**src/rtl/frame_buffer_scanout_if.sv**
```systemverilog
// ---------------------------------------------------------------------------
// frame_buffer_scanout_if
//
// Bundles the scanout block's frame-buffer read port and display pins.
//   read_addr   : scanout -> buffer, read address (buffer read latency 1 clk)
//   pixel_in    : buffer -> scanout, RGB444 data for the previous read_addr
//   vga_r/g/b   : scanout -> display, 4-bit colour channels
//   vga_hsync   : scanout -> display, horizontal sync, active low
//   vga_vsync   : scanout -> display, vertical sync, active low
//   vga_de      : scanout -> display, visible-region data enable
//   frame_start : scanout -> display, one-clock pulse with output pixel (0,0)
//
// master : the scanout block
// slave  : the frame buffer read port together with the display sink
// ---------------------------------------------------------------------------
interface frame_buffer_scanout_if #(
    parameter int WIDTH  = 12,
    parameter int ADDR_W = 13
);
    logic [ADDR_W-1:0] read_addr;
    logic [WIDTH-1:0]  pixel_in;
    logic [3:0]        vga_r;
    logic [3:0]        vga_g;
    logic [3:0]        vga_b;
    logic              vga_hsync;
    logic              vga_vsync;
    logic              vga_de;
    logic              frame_start;

    modport master (
        output read_addr,
        input  pixel_in,
        output vga_r, vga_g, vga_b,
        output vga_hsync, vga_vsync, vga_de, frame_start
    );

    modport slave (
        input  read_addr,
        output pixel_in,
        input  vga_r, vga_g, vga_b,
        input  vga_hsync, vga_vsync, vga_de, frame_start
    );
endinterface

```
**src/rtl/frame_buffer_scanout.sv**
```systemverilog
// ---------------------------------------------------------------------------
// frame_buffer_scanout
//
// Reads a SRC_W x SRC_H RGB444 frame buffer and scans it out as VGA timing
// with 2^SCALE_LOG2 nearest-neighbour upscaling on both axes. No line buffer:
// each source line is simply re-read for every output line it covers.
//
// Pipeline (one clock per stage):
//   stage 0 : h/v counters, visible/sync/first-pixel decode
//   stage 1 : registered read_addr plus control flags
//   stage 2 : buffer returns pixel_in; flags delayed once more
//   stage 3 : output registers (rgb, de, syncs, frame_start)
// Counters lead the pins by 3 clocks; read_addr leads vga_de/rgb by 2 clocks.
//
// Ports:
//   clk   : pixel clock, also the frame buffer's read clock
//   rst_n : asynchronous active-low reset
//   bus   : frame buffer read port and display pins (master side)
// ---------------------------------------------------------------------------
module frame_buffer_scanout #(
    parameter int SRC_W      = 80,
    parameter int SRC_H      = 60,
    parameter int WIDTH      = 12,
    parameter int SCALE_LOG2 = 3,
    parameter int H_VIS      = 640,
    parameter int H_FP       = 16,
    parameter int H_SYNC     = 96,
    parameter int H_BP       = 48,
    parameter int V_VIS      = 480,
    parameter int V_FP       = 10,
    parameter int V_SYNC     = 2,
    parameter int V_BP       = 33
) (
    input  logic                   clk,
    input  logic                   rst_n,
    frame_buffer_scanout_if.master bus
);
    localparam int ADDR_W   = $clog2(SRC_W * SRC_H);
    localparam int H_TOTAL  = H_VIS + H_FP + H_SYNC + H_BP;
    localparam int V_TOTAL  = V_VIS + V_FP + V_SYNC + V_BP;
    // +1 so the exclusive sync-end bound always fits in the counter width
    localparam int HC_W     = $clog2(H_TOTAL + 1);
    localparam int VC_W     = $clog2(V_TOTAL + 1);
    localparam int MUL_BITS = $clog2(SRC_W + 1);

    localparam logic [31:0]     SRC_W_BITS = 32'(SRC_W);

    localparam logic [HC_W-1:0] H_LAST     = HC_W'(H_TOTAL - 1);
    localparam logic [HC_W-1:0] H_VIS_END  = HC_W'(H_VIS);
    localparam logic [HC_W-1:0] H_SYNC_BEG = HC_W'(H_VIS + H_FP);
    localparam logic [HC_W-1:0] H_SYNC_END = HC_W'(H_VIS + H_FP + H_SYNC);
    localparam logic [VC_W-1:0] V_LAST     = VC_W'(V_TOTAL - 1);
    localparam logic [VC_W-1:0] V_VIS_END  = VC_W'(V_VIS);
    localparam logic [VC_W-1:0] V_SYNC_BEG = VC_W'(V_VIS + V_FP);
    localparam logic [VC_W-1:0] V_SYNC_END = VC_W'(V_VIS + V_FP + V_SYNC);

    // Flag vector bit positions: {visible, hsync active, vsync active, first}
    localparam int FL_VIS   = 3;
    localparam int FL_HS    = 2;
    localparam int FL_VS    = 1;
    localparam int FL_FIRST = 0;

    // ---------------- stage 0: raster counters ----------------
    logic [HC_W-1:0] h_cnt_reg;
    logic [VC_W-1:0] v_cnt_reg;

    always_ff @(posedge clk or negedge rst_n) begin
        if (!rst_n) begin
            h_cnt_reg <= '0;
            v_cnt_reg <= '0;
        end else if (h_cnt_reg == H_LAST) begin
            h_cnt_reg <= '0;
            v_cnt_reg <= (v_cnt_reg == V_LAST) ? '0 : v_cnt_reg + 1'b1;
        end else begin
            h_cnt_reg <= h_cnt_reg + 1'b1;
        end
    end

    logic [3:0] flags_next;
    logic       vis_next;

    always_comb begin
        vis_next             = (h_cnt_reg < H_VIS_END) && (v_cnt_reg < V_VIS_END);
        flags_next           = '0;
        flags_next[FL_VIS]   = vis_next;
        flags_next[FL_HS]    = (h_cnt_reg >= H_SYNC_BEG) && (h_cnt_reg < H_SYNC_END);
        flags_next[FL_VS]    = (v_cnt_reg >= V_SYNC_BEG) && (v_cnt_reg < V_SYNC_END);
        flags_next[FL_FIRST] = (h_cnt_reg == '0) && (v_cnt_reg == '0);
    end

    // Source coordinates: dropping the low SCALE_LOG2 bits repeats each source
    // pixel horizontally and each source line vertically.
    logic [ADDR_W-1:0] src_col;
    logic [ADDR_W-1:0] src_row;

    assign src_col = ADDR_W'(h_cnt_reg >> SCALE_LOG2);
    assign src_row = ADDR_W'(v_cnt_reg >> SCALE_LOG2);

    // row * SRC_W as a sum of shifted copies of row, one term per set bit of
    // SRC_W (80 -> row<<6 + row<<4), so no multiplier is inferred.
    logic [ADDR_W-1:0] row_term [MUL_BITS];

    for (genvar gi = 0; gi < MUL_BITS; gi++) begin : g_row_mul
        if (SRC_W_BITS[gi]) begin : g_add
            assign row_term[gi] = src_row << gi;
        end else begin : g_zero
            assign row_term[gi] = '0;
        end
    end

    logic [ADDR_W-1:0] addr_next;

    always_comb begin
        addr_next = src_col;
        for (int i = 0; i < MUL_BITS; i++) begin
            addr_next = addr_next + row_term[i];
        end
    end

    // ---------------- stage 1: read address ----------------
    // Blanking reads park on address 0; the data is discarded at stage 3.
    logic [ADDR_W-1:0] addr_reg;
    logic [3:0]        flags1_reg;

    always_ff @(posedge clk or negedge rst_n) begin
        if (!rst_n) begin
            addr_reg   <= '0;
            flags1_reg <= '0;
        end else begin
            addr_reg   <= vis_next ? addr_next : '0;
            flags1_reg <= flags_next;
        end
    end

    // ---------------- stage 2: wait for buffer data ----------------
    logic [3:0] flags2_reg;

    always_ff @(posedge clk or negedge rst_n) begin
        if (!rst_n) begin
            flags2_reg <= '0;
        end else begin
            flags2_reg <= flags1_reg;
        end
    end

    // ---------------- stage 3: output registers ----------------
    // Sync flags travel active-high through the pipe and are inverted here so
    // the pins idle high, including during reset.
    logic [3:0] r_reg;
    logic [3:0] g_reg;
    logic [3:0] b_reg;
    logic       de_reg;
    logic       hsync_reg;
    logic       vsync_reg;
    logic       frame_start_reg;

    always_ff @(posedge clk or negedge rst_n) begin
        if (!rst_n) begin
            r_reg           <= '0;
            g_reg           <= '0;
            b_reg           <= '0;
            de_reg          <= 1'b0;
            hsync_reg       <= 1'b1;
            vsync_reg       <= 1'b1;
            frame_start_reg <= 1'b0;
        end else begin
            // Blanking forces black no matter what the buffer returns.
            r_reg           <= flags2_reg[FL_VIS] ? bus.pixel_in[WIDTH-1 -: 4] : 4'h0;
            g_reg           <= flags2_reg[FL_VIS] ? bus.pixel_in[WIDTH-5 -: 4] : 4'h0;
            b_reg           <= flags2_reg[FL_VIS] ? bus.pixel_in[WIDTH-9 -: 4] : 4'h0;
            de_reg          <= flags2_reg[FL_VIS];
            hsync_reg       <= ~flags2_reg[FL_HS];
            vsync_reg       <= ~flags2_reg[FL_VS];
            frame_start_reg <= flags2_reg[FL_FIRST];
        end
    end

    assign bus.read_addr   = addr_reg;
    assign bus.vga_r       = r_reg;
    assign bus.vga_g       = g_reg;
    assign bus.vga_b       = b_reg;
    assign bus.vga_de      = de_reg;
    assign bus.vga_hsync   = hsync_reg;
    assign bus.vga_vsync   = vsync_reg;
    assign bus.frame_start = frame_start_reg;

endmodule
```
**src/flat_wrapper.sv**
```systemverilog
// flat-port wrapper written by rule: the top's interface ports become plain ports
module frame_buffer_scanout_flat 
#(
    parameter int SRC_W      = 80,
    parameter int SRC_H      = 60,
    parameter int WIDTH      = 12,
    parameter int SCALE_LOG2 = 3,
    parameter int H_VIS      = 640,
    parameter int H_FP       = 16,
    parameter int H_SYNC     = 96,
    parameter int H_BP       = 48,
    parameter int V_VIS      = 480,
    parameter int V_FP       = 10,
    parameter int V_SYNC     = 2,
    parameter int V_BP       = 33
)
  (clk, rst_n, bus_read_addr, bus_pixel_in, bus_vga_r, bus_vga_g, bus_vga_b, bus_vga_hsync, bus_vga_vsync, bus_vga_de, bus_frame_start);
  frame_buffer_scanout_if #(.WIDTH(WIDTH)) bus_i ();
  input  logic clk;
  input  logic rst_n;
  output wire logic [$bits(bus_i.read_addr)-1:0] bus_read_addr;
  input wire logic [$bits(bus_i.pixel_in)-1:0] bus_pixel_in;
  output wire logic [$bits(bus_i.vga_r)-1:0] bus_vga_r;
  output wire logic [$bits(bus_i.vga_g)-1:0] bus_vga_g;
  output wire logic [$bits(bus_i.vga_b)-1:0] bus_vga_b;
  output wire logic [$bits(bus_i.vga_hsync)-1:0] bus_vga_hsync;
  output wire logic [$bits(bus_i.vga_vsync)-1:0] bus_vga_vsync;
  output wire logic [$bits(bus_i.vga_de)-1:0] bus_vga_de;
  output wire logic [$bits(bus_i.frame_start)-1:0] bus_frame_start;
  assign bus_read_addr = bus_i.read_addr;
  assign bus_i.pixel_in = bus_pixel_in;
  assign bus_vga_r = bus_i.vga_r;
  assign bus_vga_g = bus_i.vga_g;
  assign bus_vga_b = bus_i.vga_b;
  assign bus_vga_hsync = bus_i.vga_hsync;
  assign bus_vga_vsync = bus_i.vga_vsync;
  assign bus_vga_de = bus_i.vga_de;
  assign bus_frame_start = bus_i.frame_start;
  frame_buffer_scanout #(.SRC_W(SRC_W), .SRC_H(SRC_H), .WIDTH(WIDTH), .SCALE_LOG2(SCALE_LOG2), .H_VIS(H_VIS), .H_FP(H_FP), .H_SYNC(H_SYNC), .H_BP(H_BP), .V_VIS(V_VIS), .V_FP(V_FP), .V_SYNC(V_SYNC), .V_BP(V_BP)) u_core (.clk(clk), .rst_n(rst_n), .bus(bus_i));
endmodule
```
**config.mk**
```make
export PLATFORM = ihp-sg13g2
export DESIGN_NAME = frame_buffer_scanout_flat
export DESIGN_NICKNAME = d
export VERILOG_FILES = /design/src/rtl/frame_buffer_scanout_if.sv /design/src/rtl/frame_buffer_scanout.sv /design/src/flat_wrapper.sv
export SDC_FILE = /design/constraint.sdc
export NUM_CORES = 1
export LEC_CHECK = 0
export BUFFER_PORTS_ARGS = -buffer_cell sg13g2_buf_2
export CAP_MARGIN = 40
export CORE_ASPECT_RATIO = 1.75
export CORE_MARGIN = 35
export CORE_UTILIZATION = 52
export CTS_BUF_LIST = sg13g2_buf_8
export CTS_CLUSTER_SIZE = 5
export DETAILED_ROUTE_END_ITERATION = 7
export MAX_ROUTING_LAYER = Metal4
export PLACE_DENSITY = 0.79
export RECOVER_POWER = 25
export REMOVE_ABC_BUFFERS = 1
export SLEW_MARGIN = 20
export SYNTH_ARGS = -nofsm -noshare
export SYNTH_HDL_FRONTEND = slang
export SYNTH_SLANG_ARGS = --single-unit
```
**constraint.sdc**
```tcl
create_clock -name clk -period 1.45 [get_ports clk]
set_input_delay 0.29 -clock clk [delete_from_list [all_inputs] [get_ports clk]]
set_output_delay 0.29 -clock clk [all_outputs]
set_load 0.02 [all_outputs]
```
**ihp-sg13g2_excerpts/config.mk**
```make
# Excerpt of ihp-sg13g2/config.mk
# The design's config.mk overrides what is set with ?=.
export DONT_USE_CELLS += \
sg13g2_lgcp_1 \
sg13g2_sighold \
sg13g2_slgcp_1 \
sg13g2_dfrbp_2
export CORE_MARGIN ?= 17.5
export PLACE_DENSITY ?= 0.65
export MIN_ROUTING_LAYER    ?= Metal2
export MAX_ROUTING_LAYER    ?= Metal5
```
**ihp-sg13g2_excerpts/tech.lef**
```lef
# Excerpt of ihp-sg13g2/lef/sg13g2_tech.lef
LAYER Metal2
  TYPE ROUTING ;
  DIRECTION VERTICAL ;
  PITCH 0.48 ;
  WIDTH 0.20 ;
END Metal2
LAYER Metal3
  TYPE ROUTING ;
  DIRECTION HORIZONTAL ;
  PITCH 0.42 ;
  WIDTH 0.20 ;
END Metal3
LAYER Metal4
  TYPE ROUTING ;
  DIRECTION VERTICAL ;
  PITCH 0.48 ;
  WIDTH 0.20 ;
END Metal4
LAYER Metal5
  TYPE ROUTING ;
  DIRECTION HORIZONTAL ;
  PITCH 0.42 ;
  WIDTH 0.20 ;
END Metal5
# Excerpt of ihp-sg13g2/lef/sg13g2_stdcell.lef
SITE CoreSite
  CLASS CORE ;
  SIZE 0.48 BY 3.78 ;
END CoreSite
```
**ihp-sg13g2_excerpts/setRC.tcl**
```tcl
# Excerpt of ihp-sg13g2/setRC.tcl
# kohm/um and pF/um, for estimates until the routed wires are extracted.
set_layer_rc -layer Metal2 -resistance 2.53519E-03 -capacitance 1.69121E-04
set_layer_rc -layer Metal3 -resistance 1.54329E-03 -capacitance 1.82832E-04
set_layer_rc -layer Metal4 -resistance 6.31424E-04 -capacitance 1.66454E-04
set_layer_rc -layer Metal5 -resistance 6.84051E-04 -capacitance 8.57431E-05
set_wire_rc -signal -resistance 2.07259E-03 -capacitance 1.73072E-04
set_wire_rc -clock -resistance 2.48603E-03 -capacitance 1.44812E-04
```
**ihp-sg13g2_excerpts/cells.lib**
```liberty
/* An excerpt, not the whole library; the values are those that the flow read. It holds, for a
   selection of cell families, the type with the most total area after synthesis of run 1. Some
   cells of the worst setup path after layout of run 1 are included. Delay tables are given for some
   arcs of that path, cut to the rows and columns near its slews and loads. Where several tables fit
   an arc's edges, the slowest sets its delay; tables that set no delay on this path are left out.
   Other cells, attributes and tables are omitted. */
/* ihp-sg13g2/lib/sg13g2_stdcell_typ_1p20V_25C.lib */
library (sg13g2_stdcell_typ_1p20V_25C) {
  delay_model : table_lookup;
  capacitive_load_unit (1,pf);
  leakage_power_unit : "1pW";
  time_unit : "1ns";
  voltage_unit : "1V";
  nom_temperature : 25;
  nom_voltage : 1.2;
  operating_conditions (sg13g2_stdcell_typ_1p20V_25C) {
    process : 1;
    temperature : 25;
    voltage : 1.2;
  }
  lu_table_template (TIMING_DELAY_7x7ds1) {
    variable_1 : input_net_transition;
    variable_2 : total_output_net_capacitance;
  }
  cell (sg13g2_a21o_1) {
    area : 12.7008;
    pin (X) {
      direction : "output";
      function : "((A1*A2)+B1)";
      max_capacitance : 0.3;
      timing () {
        related_pin : "A2";
        timing_sense : positive_unate;
        timing_type : combinational;
        when : "!B1";
        cell_fall (TIMING_DELAY_7x7ds1) {
          index_1 ("0.0966, 0.174");
          index_2 ("0.001, 0.0234");
          values ( \
            "0.131804, 0.196942", \
            "0.153553, 0.220067" \
          );
        }
      }
    }
    pin (A1) {
      direction : "input";
      capacitance : 0.00271758;
      rise_capacitance : 0.00270998;
      fall_capacitance : 0.00272519;
    }
    pin (A2) {
      direction : "input";
      capacitance : 0.00280734;
      rise_capacitance : 0.00285139;
      fall_capacitance : 0.00276328;
    }
    pin (B1) {
      direction : "input";
      capacitance : 0.00263163;
      rise_capacitance : 0.00269596;
      fall_capacitance : 0.00256731;
    }
  }
  cell (sg13g2_a21oi_1) {
    area : 9.072;
    pin (Y) {
      direction : "output";
      function : "!((A1*A2)+B1)";
      max_capacitance : 0.3;
      timing () {
        related_pin : "A1";
        timing_sense : negative_unate;
        timing_type : combinational;
        cell_rise (TIMING_DELAY_7x7ds1) {
          index_1 ("0.0186, 0.0966");
          index_2 ("0.001, 0.0234");
          values ( \
            "0.0469102, 0.178703", \
            "0.0726478, 0.211162" \
          );
        }
      }
    }
    pin (A1) {
      direction : "input";
      capacitance : 0.00301392;
      rise_capacitance : 0.00298592;
      fall_capacitance : 0.00304192;
    }
    pin (A2) {
      direction : "input";
      capacitance : 0.00304949;
      rise_capacitance : 0.00309582;
      fall_capacitance : 0.00300316;
    }
    pin (B1) {
      direction : "input";
      capacitance : 0.00287829;
      rise_capacitance : 0.0029488;
      fall_capacitance : 0.00280779;
    }
  }
  cell (sg13g2_and2_1) {
    area : 9.072;
    cell_leakage_power : 137.61;
    pin (X) {
      direction : "output";
      function : "(A*B)";
      max_capacitance : 0.3;
    }
    pin (A) {
      direction : "input";
      capacitance : 0.00254256;
      rise_capacitance : 0.00254437;
      fall_capacitance : 0.00254074;
    }
    pin (B) {
      direction : "input";
      capacitance : 0.00253612;
      rise_capacitance : 0.0025895;
      fall_capacitance : 0.00248274;
    }
  }
  cell (sg13g2_dfrbpq_1) {
    area : 48.9888;
    cell_leakage_power : 510.516;
    pin (Q) {
      direction : "output";
      function : "IQ";
      max_capacitance : 0.3;
    }
    pin (CLK) {
      direction : "input";
      capacitance : 0.00276968;
      rise_capacitance : 0.00296935;
      fall_capacitance : 0.00253673;
    }
    pin (D) {
      direction : "input";
      capacitance : 0.00141962;
      rise_capacitance : 0.00140953;
      fall_capacitance : 0.00142972;
    }
    pin (RESET_B) {
      direction : "input";
      capacitance : 0.00508666;
      rise_capacitance : 0.00509659;
      fall_capacitance : 0.00507838;
    }
    ff (IQ,IQN) {
      clear : "RESET_B'";
      clocked_on : "CLK";
      next_state : "D";
    }
  }
  cell (sg13g2_dfrbpq_2) {
    area : 50.8032;
    pin (Q) {
      direction : "output";
      function : "IQ";
      max_capacitance : 0.6;
      timing () {
        related_pin : "CLK";
        timing_sense : non_unate;
        timing_type : rising_edge;
        cell_rise (TIMING_DELAY_7x7ds1) {
          index_1 ("0.0186, 0.0966, 0.174");
          index_2 ("0.001, 0.0468");
          values ( \
            "0.167479, 0.239245", \
            "0.205028, 0.276785", \
            "0.230715, 0.302456" \
          );
        }
      }
    }
    pin (CLK) {
      direction : "input";
      capacitance : 0.00277906;
      rise_capacitance : 0.00297907;
      fall_capacitance : 0.00254571;
    }
    pin (D) {
      direction : "input";
      capacitance : 0.00142328;
      rise_capacitance : 0.00141333;
      fall_capacitance : 0.00143324;
    }
    pin (RESET_B) {
      direction : "input";
      capacitance : 0.00513072;
      rise_capacitance : 0.00514108;
      fall_capacitance : 0.00512209;
    }
    ff (IQ,IQN) {
      clear : "RESET_B'";
      clocked_on : "CLK";
      next_state : "D";
    }
  }
  cell (sg13g2_nand3_1) {
    area : 9.072;
    pin (Y) {
      direction : "output";
      function : "!(A*B*C)";
      max_capacitance : 0.3;
      timing () {
        related_pin : "C";
        timing_sense : negative_unate;
        timing_type : combinational;
        cell_rise (TIMING_DELAY_7x7ds1) {
          index_1 ("0.0186, 0.0966");
          index_2 ("0.001, 0.0234, 0.039");
          values ( \
            "0.0313866, 0.0958941, 0.139441", \
            "0.0617536, 0.139592, 0.184045" \
          );
        }
      }
    }
    pin (A) {
      direction : "input";
      capacitance : 0.00287977;
      rise_capacitance : 0.00291574;
      fall_capacitance : 0.0028438;
    }
    pin (B) {
      direction : "input";
      capacitance : 0.00300949;
      rise_capacitance : 0.00311491;
      fall_capacitance : 0.00290407;
    }
    pin (C) {
      direction : "input";
      capacitance : 0.00297917;
      rise_capacitance : 0.00310025;
      fall_capacitance : 0.00285809;
    }
  }
  cell (sg13g2_nand4_1) {
    area : 10.8864;
    pin (Y) {
      direction : "output";
      function : "!(A*B*C*D)";
      max_capacitance : 0.3;
      timing () {
        related_pin : "B";
        timing_sense : negative_unate;
        timing_type : combinational;
        cell_fall (TIMING_DELAY_7x7ds1) {
          index_1 ("0.0186, 0.0966");
          index_2 ("0.001, 0.0234");
          values ( \
            "0.0712232, 0.249198", \
            "0.0971045, 0.281225" \
          );
        }
      }
    }
    pin (A) {
      direction : "input";
      capacitance : 0.00287103;
      rise_capacitance : 0.00290247;
      fall_capacitance : 0.00283958;
    }
    pin (B) {
      direction : "input";
      capacitance : 0.00301034;
      rise_capacitance : 0.00310698;
      fall_capacitance : 0.00291369;
    }
    pin (C) {
      direction : "input";
      capacitance : 0.00302907;
      rise_capacitance : 0.00313842;
      fall_capacitance : 0.00291972;
    }
    pin (D) {
      direction : "input";
      capacitance : 0.00299934;
      rise_capacitance : 0.00312127;
      fall_capacitance : 0.00287742;
    }
  }
  cell (sg13g2_nor2_1) {
    area : 7.2576;
    cell_leakage_power : 82.9235;
    pin (Y) {
      direction : "output";
      function : "!(A+B)";
      max_capacitance : 0.3;
    }
    pin (A) {
      direction : "input";
      capacitance : 0.00304068;
      rise_capacitance : 0.00301218;
      fall_capacitance : 0.00306918;
    }
    pin (B) {
      direction : "input";
      capacitance : 0.00291906;
      rise_capacitance : 0.00299277;
      fall_capacitance : 0.00284534;
    }
  }
  cell (sg13g2_nor2_2) {
    area : 10.8864;
    pin (Y) {
      direction : "output";
      function : "!(A+B)";
      max_capacitance : 0.3;
      timing () {
        related_pin : "A";
        timing_sense : negative_unate;
        timing_type : combinational;
        cell_rise (TIMING_DELAY_7x7ds1) {
          index_1 ("0.0966, 0.174, 0.3294");
          index_2 ("0.001, 0.0234");
          values ( \
            "0.0627281, 0.136898", \
            "0.0745904, 0.16073", \
            "0.0886413, 0.198483" \
          );
        }
      }
    }
    pin (A) {
      direction : "input";
      capacitance : 0.00580332;
      rise_capacitance : 0.0057576;
      fall_capacitance : 0.00584904;
    }
    pin (B) {
      direction : "input";
      capacitance : 0.00560432;
      rise_capacitance : 0.00575112;
      fall_capacitance : 0.00545751;
    }
  }
  cell (sg13g2_xnor2_1) {
    area : 14.5152;
    cell_leakage_power : 194.767;
    pin (Y) {
      direction : "output";
      function : "!(A^B)";
      max_capacitance : 0.3;
    }
    pin (A) {
      direction : "input";
      capacitance : 0.00562179;
      rise_capacitance : 0.00565498;
      fall_capacitance : 0.0055886;
    }
    pin (B) {
      direction : "input";
      capacitance : 0.00508831;
      rise_capacitance : 0.00510961;
      fall_capacitance : 0.00506701;
    }
  }
  cell (sg13g2_xor2_1) {
    area : 14.5152;
    pin (X) {
      direction : "output";
      function : "(A^B)";
      max_capacitance : 0.3;
      timing () {
        related_pin : "A";
        timing_sense : positive_unate;
        timing_type : combinational;
        when : "!B";
        cell_rise (TIMING_DELAY_7x7ds1) {
          index_1 ("0.0186, 0.0966, 0.174");
          index_2 ("0.001, 0.0234, 0.039");
          values ( \
            "0.0718354, 0.20564, 0.296091", \
            "0.108702, 0.241829, 0.332504", \
            "0.133612, 0.266107, 0.356604" \
          );
        }
      }
    }
    pin (A) {
      direction : "input";
      capacitance : 0.00574527;
      rise_capacitance : 0.00581365;
      fall_capacitance : 0.00567688;
    }
    pin (B) {
      direction : "input";
      capacitance : 0.00513561;
      rise_capacitance : 0.00521677;
      fall_capacitance : 0.00505445;
    }
  }
}
```
* Use of the excerpt's cells after synthesis of run 1 *
instances and area
  library cell                   number  total area (µm²)
  dfrbpq_1                       57      2792.4
  xnor2_1                        19      275.8
  and2_1                         23      208.7
  nor2_1                         21      152.4
  xor2_1                         7       101.6
  a21oi_1                        11      99.8
  nand3_1                        11      99.8
  nand4_1                        7       76.2
  a21o_1                         4       50.8
  nor2_2                         1       10.9
  types not in the excerpt (23)  93      952.4
  total                          254     4820.7

* Slew, load and delay along the final worst setup path of run 1 *
Extracted parasitics: loads include the wires, and delays are computed at the effective capacitance, not at the whole load.

launch
  path kind = reg2reg
  launch clock arrival = 0.2168 ns

arcs
  library cell  arc       edges         wire delay to the input (ns)  slew at the input (ns)  load (pF)  cell delay (ns)  arrival at the output (ns)
  dfrbpq_2      CLK -> Q  rise -> rise  0.0000                        0.0249                  0.0212     0.2019           0.4187
  xor2_1        A -> X    rise -> rise  0.0005                        0.0551                  0.0120     0.1544           0.5736
  nand4_1       C -> Y    rise -> fall  0.0001                        0.1234                  0.0102     0.1868           0.7605
  a21o_1        A2 -> X   fall -> fall  0.0001                        0.1504                  0.0086     0.1692           0.9298
  nand3_1       C -> Y    fall -> rise  0.0001                        0.0436                  0.0088     0.0650           0.9949
  nand4_1       B -> Y    rise -> fall  0.0001                        0.0582                  0.0139     0.1884           1.1834
  nor2_2        A -> Y    fall -> rise  0.0002                        0.1820                  0.0214     0.1548           1.3383
  a221oi_1      A2 -> Y   rise -> fall  0.0002                        0.1198                  0.0038     0.1090           1.4475
  a21oi_1       A1 -> Y   fall -> rise  0.0000                        0.0807                  0.0020     0.0735           1.5211

end of the path
  arrival = 1.5211 ns
  data required time = 1.5412 ns
  setup slack = 0.0202 ns

==> metrics.md, run 1 <==
| Metric | Value |
|---|---|
| Run status | `finished, violations left` |
| Failing checks | `fanout limit` |
| Final Setup Violations | `0` |
| Startpoint Class | `register` |
| Relative slew slack | `86.97%` |
| Clock Pin Slew Worst Setup and Hold Paths | `30 ps` |
| Clk buf depth | `2` |
| Total die area | `28180 um^2` |
| Crit path DAT | `1520 ps` |
| Worst-margin pin slew | `326.7 ps` |
| Critical R2R Capture | `u_core.bus.read_addr[10]` |
| Syn Area/Cell | `18.98 um^2` |
| Endpoint class of the critical path | `register` |
| Fin cells | `353` |
| #FFs+latches synth | `57` |
| Leading cell type in the layout, fill and taps excluded | `dfrbpq_1` |
| Largest net degree at the start of global routing | `17` |
| Number of global-route vias before repair | `2006` |
| PortBufs | `42` |
| Diodes inserted | `0` |
| Ys Warns | `1` |
| Fin. Hold Viols | `0` |
| Clock skew | `4.827 ps` |
| Number of flip-flops in the largest register | `13` |
| Setup TNS | `0 ps` |
| CTS Sinks | `57` |
| RSZ-0062 raised after global routing | `true` |
| CTS Buf Count | `17` |
| Worst Path Max Fanout | `5` |
| Chip height | `197.4 um` |
| Period utilization | `98.61%` |
| Share of layout cells above drive strength 1 | `21.53%` |
| Area growth, synth to finish | `20.17%` |
| Clk root buf | `buf_8` |
| Metal2 Wirelength | `5188 um` |
| Number of remaining DRC errors | `0` |
| Global route overflow | `0` |
| FMAX | `0.6994 GHz` |
| Initial Util | `54.99%` |
| Critical path class | `reg2reg` |
| Post-cts hold buffer count | `0` |
| Routed WL | `8939 um` |
| Maxcap violations | `0` |
| DR WL/cell | `25.32 um` |
| Post-Syn Instances | `254` |
| Placed cell count | `324` |
| Iter 0 DRT Violations | `105` |
| WL Metal4 | `366 um` |
| Nets | `362` |
| Total power per unit cell area | `600.6 nW/um^2` |
| Max-fanout violation count | `1` |
| Worst Path Required | `1540 ps` |
| Worst Hold Class | `reg2reg` |
| Initial antenna violation count | `0` |
| Hold wc startpoint | `u_core.flags1_reg[3]` |
| Netlist cell types | `33` |
| R2R Setup Slk | `20 ps` |
| Core ar. | `8767 um^2` |
| Reg2reg start | `u_core.h_cnt_reg[9]` |
| 1st-pass router iterations | `4` |
| Tmin final | `1430 ps` |
| Critical path destination | `u_core.bus.read_addr[10]` |
| Top Ports | `43` |
| Clock latency on the worst-skew pair | `220 ps` |
| Via count | `2098` |
| Num rows | `32` |
| Post-DP HPWL | `6785 um` |
| Post-synthesis cell area | `4821 um^2` |
| Final Core Density | `66.08%` |
| Commonest cells after routing, fill and taps aside | `dfrbpq_1, buf_2, buf_1` |
| VDD IR-drop max | `6731 uV` |
| CP startpoint | `u_core.h_cnt_reg[9]` |
| R2r worst-path depth | `8` |
| Metal3 Wirelength | `3384 um` |
| H-tree Lvls | `4` |
| Final RePlAce weighted congestion | `0.6524` |
| First-pass GRT wire length | `13470 um` |
| Die Width | `142.8 um` |
| Slew Limit Fails | `0` |
| Sequential area share after synthesis | `57.92%` |
| Antenna-violating nets left | `0` |
| CTS tree | `done` |
| Via/cell ratio | `5.943` |
| Num tapcells | `0` |
| P_leak | `230.7 nW` |
| Total GRT Usage | `6.027%` |
## stage by stage
stage | cell area [um^2] | setup WS (ps) | hold WS, ps | total power, W
after floorplan | 4610 | 3.488 | 183.6 | 0.002139
after global placement | 5303 | 50.27 | 184.2 | 0.002189
after detailed placement | 5303 | 11.54 | 184.2 | 0.002191
after CTS | 5743 | 6.933 | 194.1 | 0.003505
after global routing | 5793 | -75.40 | 189.0 | 0.003575
final | 5793 | 20.18 | 193.3 | 0.003480
## timing repair
item                                    CTS  global route
endpoints found under the setup margin    0             6
setup buffers                             0             5
resized for setup                         0             9
## cell type report
type	count	area, um^2
Clock buffer	17	401.0
Timing Repair Buffer	89	729.4
Clock inverter	7	38.10
Sequential cell	57	2800
Inverter	11	59.88
Multi-Input combinational cell	172	1765
Fill cell	392	2974
## report_power, final
part,switching (W),total (W),internal [W]
sequential,0.00000237,0.00211,0.00210
clock,0.000444,0.00131,0.000863
combinational,0.0000395,0.0000665,0.0000270
## synth_stat cells
cell type	count	share of area [%]
or2_1	1	0.19
buf_2	2	0.38
nand3_1	11	2.1
nor2_2	1	0.23
xor2_1	7	2.1
and2_1	23	4.3
a221oi_1	3	0.90
nor2b_1	1	0.19
nor4_1	4	0.90
nor3_2	1	0.34
nand2_2	1	0.23
buf_16	1	0.94
or4_2	3	1.0
nor3_1	5	0.94
o21ai_1	14	2.6
a21oi_1	11	2.1
nand2b_1	3	0.56
nand3b_1	1	0.26
or2_2	1	0.23
inv_1	11	1.2
mux2_1	1	0.38
buf_1	3	0.45
a21o_1	4	1.1
nand4_1	7	1.6
xnor2_1	19	5.7
dfrbpq_1	57	58
buf_4	7	2.1
a22oi_1	3	0.68
and4_1	3	0.90
or3_1	3	0.79
buf_8	1	0.49
nand2_1	20	3.0
nor2_1	21	3.2
## routing by layer
metal / part of all wire (%) / vias up / GRT usage, %
Metal1: - / 1101 / -
Metal3: 38 / 75 / 6.049
Metal4: 4.1 / 0 / 0.1261
Metal2: 58 / 922 / 11.90
Metal5: 0 / - / -
## worst min path at each step
stage | to | slack [ps] | cells after the start
floorplan | u_core.bus.frame_start | 180 | 0
global placement | u_core.bus.vga_hsync | 180 | 0
detailed placement | u_core.flags2_reg[2] | 180 | 0
CTS | u_core.flags2_reg[3] | 190 | 0
global route | u_core.flags2_reg[1] | 190 | 0
finish | u_core.flags2_reg[3] | 190 | 0
## cell families after synthesis
group	Yosys count	synth area share, %
AO/OA/AOI/OAI	35	7.337
XOR/XNOR	26	7.829
buffers and inverters	25	5.608
flip-flops	57	57.92
multiplexers	1	0.3764
AND/OR/NAND/NOR	110	20.93
## critical path, stage by stage (launching register included)
cell      delay, ps
dfrbpq_2        200
xor2_1          150
nand4_1         190
a21o_1          170
nand3_1          70
nand4_1         190
nor2_2          150
a221oi_1        110
a21oi_1          70
No activity file was read; power rests on OpenSTA's default activity.
==> run 2, diff against run 1 <==
- CORE_UTILIZATION: 52 -> 55
- PLACE_DENSITY: 0.79 -> 0.8
- clock period: 1.45 -> 1.4 ns (I/O delays scaled with it)
==> metrics.md, run 2 (synthesized netlist as in run 1, its figures left out) <==
| Metric | Value |
|---|---|
| RSZ-0062 raised after global routing | `true` |
| Tmin final | `1447 ps (+17.64 ps)` |
| Metal3 Wirelength | `3275 um (-3.2%)` |
| FMAX | `0.6909 GHz (-1.2%)` |
| Final instance area | `5873 um^2 (+1.4%)` |
| Run status | `finished, violations left` |
| Die Width | `140.8 um (-1.4%)` |
| Period utilization | `103.4% (+4.8 points)` |
| Diodes inserted | `0 (unchanged)` |
| Clk buf depth | `2 (unchanged)` |
| R2r worst-path depth | `8 (unchanged)` |
| Final worst slack | `-47.46 ps (-67.64 ps)` |
| Worst-path cell chain | `xor2_1 -> nand4_1 -> nand2_2 -> or4_2 -> nand4_1 -> nor2_2 -> a221oi_1 -> a21oi_1` |
| Initial antenna violation count | `0 (unchanged)` |
| DR WL/cell | `25.50 um (+0.69%)` |
| Critical R2R Capture | `u_core.bus.read_addr[10]` |
| Clock skew | `3.665 ps (-1.162 ps)` |
| Area growth, synth to finish | `21.83%` |
| Nets | `371 (+2.5%)` |
| CP startpoint | `u_core.h_cnt_reg[9]` |
| CTS tree | `done` |
| Chip height | `193.9 um (-1.8%)` |
| P_leak | `208.2 nW (-9.8%)` |
| Startpoint Class | `register` |
| CTS Sinks | `57 (unchanged)` |
| WHS Path Cells | `0 (unchanged)` |
| Worst Path Max Fanout | `7 (+2)` |
| Core ar. | `8535 um^2 (-2.6%)` |
| Share of layout cells above drive strength 1 | `23.20% (+1.7 points)` |
| Critical Path Most Common Cell | `nand4_1` |
| Hold Path Sink | `u_core.flags2_reg[2]` |
| Placed cell area | `5374 um^2 (+1.3%)` |
| Clock Pin Slew Worst Setup and Hold Paths | `30 ps (about the same)` |
| Initial Util | `56.48% (+1.5 points)` |
| Final RePlAce weighted congestion | `0.6429 (-1.5%)` |
| CTS Buf Count | `17 (unchanged)` |
| Critical Path Slowest Stage Cell | `nand4_1` |
| Via/cell ratio | `5.970 (+0.44%)` |
| Clk root buf | `buf_8` |
| VDD IR-drop max | `5220 uV (-22%)` |
| Fin. Hold Viols | `0 (unchanged)` |
| Iter 0 DRT Violations | `182 (+73%)` |
| Total GRT Usage | `6.601% (+0.57 points)` |
| Worst-margin pin slew | `207.2 ps (-119.5 ps)` |
| Endpoint class of the critical path | `register` |
| Via count | `2161 (+3.0%)` |
| Worst Hold Class | `reg2reg` |
| Hold wc startpoint | `u_core.flags1_reg[2]` |
| Number of flip-flops in the largest register | `13 (unchanged)` |
| Worst Path Required | `1490 ps (-50 ps)` |
| WL Metal4 | `663 um (+81%)` |
| 1st-pass router iterations | `4 (unchanged)` |
| Leading cell type in the layout, fill and taps excluded | `dfrbpq_1` |
| Post-DP HPWL | `6770 um (-0.22%)` |
| Global route overflow | `0 (unchanged)` |
| Pre-CTS setup slack | `-9.571 ps (-21.11 ps)` |
| Max-fanout violation count | `1 (unchanged)` |
| Slowest stage delay, CP | `200 ps (about the same)` |
| Slew Limit Fails | `0 (unchanged)` |
| Number of global-route vias before repair | `2079 (+3.6%)` |
| Maxcap violations | `0 (unchanged)` |
| Num tapcells | `0 (unchanged)` |
| Routed WL | `9230 um (+3.3%)` |
| Setup TNS | `-99.07 ps (-99.07 ps)` |
| PortBufs | `42 (unchanged)` |
| Final Setup Violations | `4 (+4)` |
| Metal2 Wirelength | `5291 um (+2.0%)` |
| Total power per unit cell area | `616.1 nW/um^2 (+2.6%)` |
| Number of remaining DRC errors | `0 (unchanged)` |
| Top Ports | `43 (unchanged)` |
| H-tree Lvls | `4 (unchanged)` |
| Largest net degree at the start of global routing | `17 (unchanged)` |
| Crit path DAT | `1540 ps (+20 ps)` |
| Failing checks | `fanout limit, setup timing` |
| Critical path class | `reg2reg` |
| Num rows | `32 (unchanged)` |
| Clock latency on the worst-skew pair | `220 ps (about the same)` |
| R2R Setup Slk | `-50 ps (-70 ps)` |
| Commonest cells after routing, fill and taps aside | `dfrbpq_1, buf_2, buf_1` |
| First-pass GRT wire length | `14050 um (+4.3%)` |
| Relative slew slack | `91.74% (+4.8 points)` |
| Antenna-violating nets left | `0 (unchanged)` |
| Final Core Density | `68.81% (+2.7 points)` |
| Tot Pwr | `0.003618 W (+4.0%)` |
| Reg2reg start | `u_core.h_cnt_reg[9]` |
| Post-cts hold buffer count | `0 (unchanged)` |
| Total die area | `27290 um^2 (-3.2%)` |
run 2: layout make-up:
type / count / area (um^2)
repair buffers: 98 / 805.6
clock inverters: 7 / 38.10
inverters: 11 / 59.88
flip-flops and latches: 57 / 2798
clock buffers: 17 / 401.0
fillers: 388 / 2662
multi-input cells: 172 / 1771
run 2: critical path: cells and delay by family (launching register included):
family / cells / cell delay (ps)
AND/OR/NAND/NOR: 5 / 770
AO/OA/AOI/OAI: 2 / 200
XOR/XNOR: 1 / 160
flip-flops: 1 / 190
run 2: how the worst max path moves through the flow:
| stage | endpoint | slack, ps |
|---|---|---|
| floorplan | u_core.bus.read_addr[10] | -50 |
| global placement | u_core.bus.read_addr[10] | 30 |
| detailed placement | u_core.bus.read_addr[10] | -10 |
| CTS | u_core.bus.read_addr[10] | 9 |
| global route | u_core.bus.read_addr[12] | -180 |
| finish | u_core.bus.read_addr[10] | -50 |
run 2: what timing repair did:
| item | 4_1_cts | 5_1_grt |
|---|---|---|
| endpoints found under the setup margin | 1 | 7 |
| pin swaps | 8 | 14 |
| gates cloned | 0 | 0 |
| resized for setup | 4 | 10 |
| setup buffers | 3 | 4 |
run 2: per-stage QoR:
stage | hold WS, ps | instances
floorplan | 183.6 | 240
global placement | 184.0 | 331
detailed placement | 184.2 | 331
CTS | 187.6 | 358
global route | 187.1 | 362
finish | 187.7 | 362
run 2: where the power goes:
group	internal [W]	switching, W	total, W
Combinational	0.0000280	0.0000413	0.0000693
Clock	0.000895	0.000473	0.00137
Sequential	0.00218	0.00000260	0.00218
run 2: layer usage:
metal   GRT usage [%]  vias to the layer above  share of wire, %
Metal1              -                     1120                 -
Metal2          14.00                      950                57
Metal3          5.824                       91                35
Metal4         0.2000                        0               7.2
Metal5              -                        -                 0
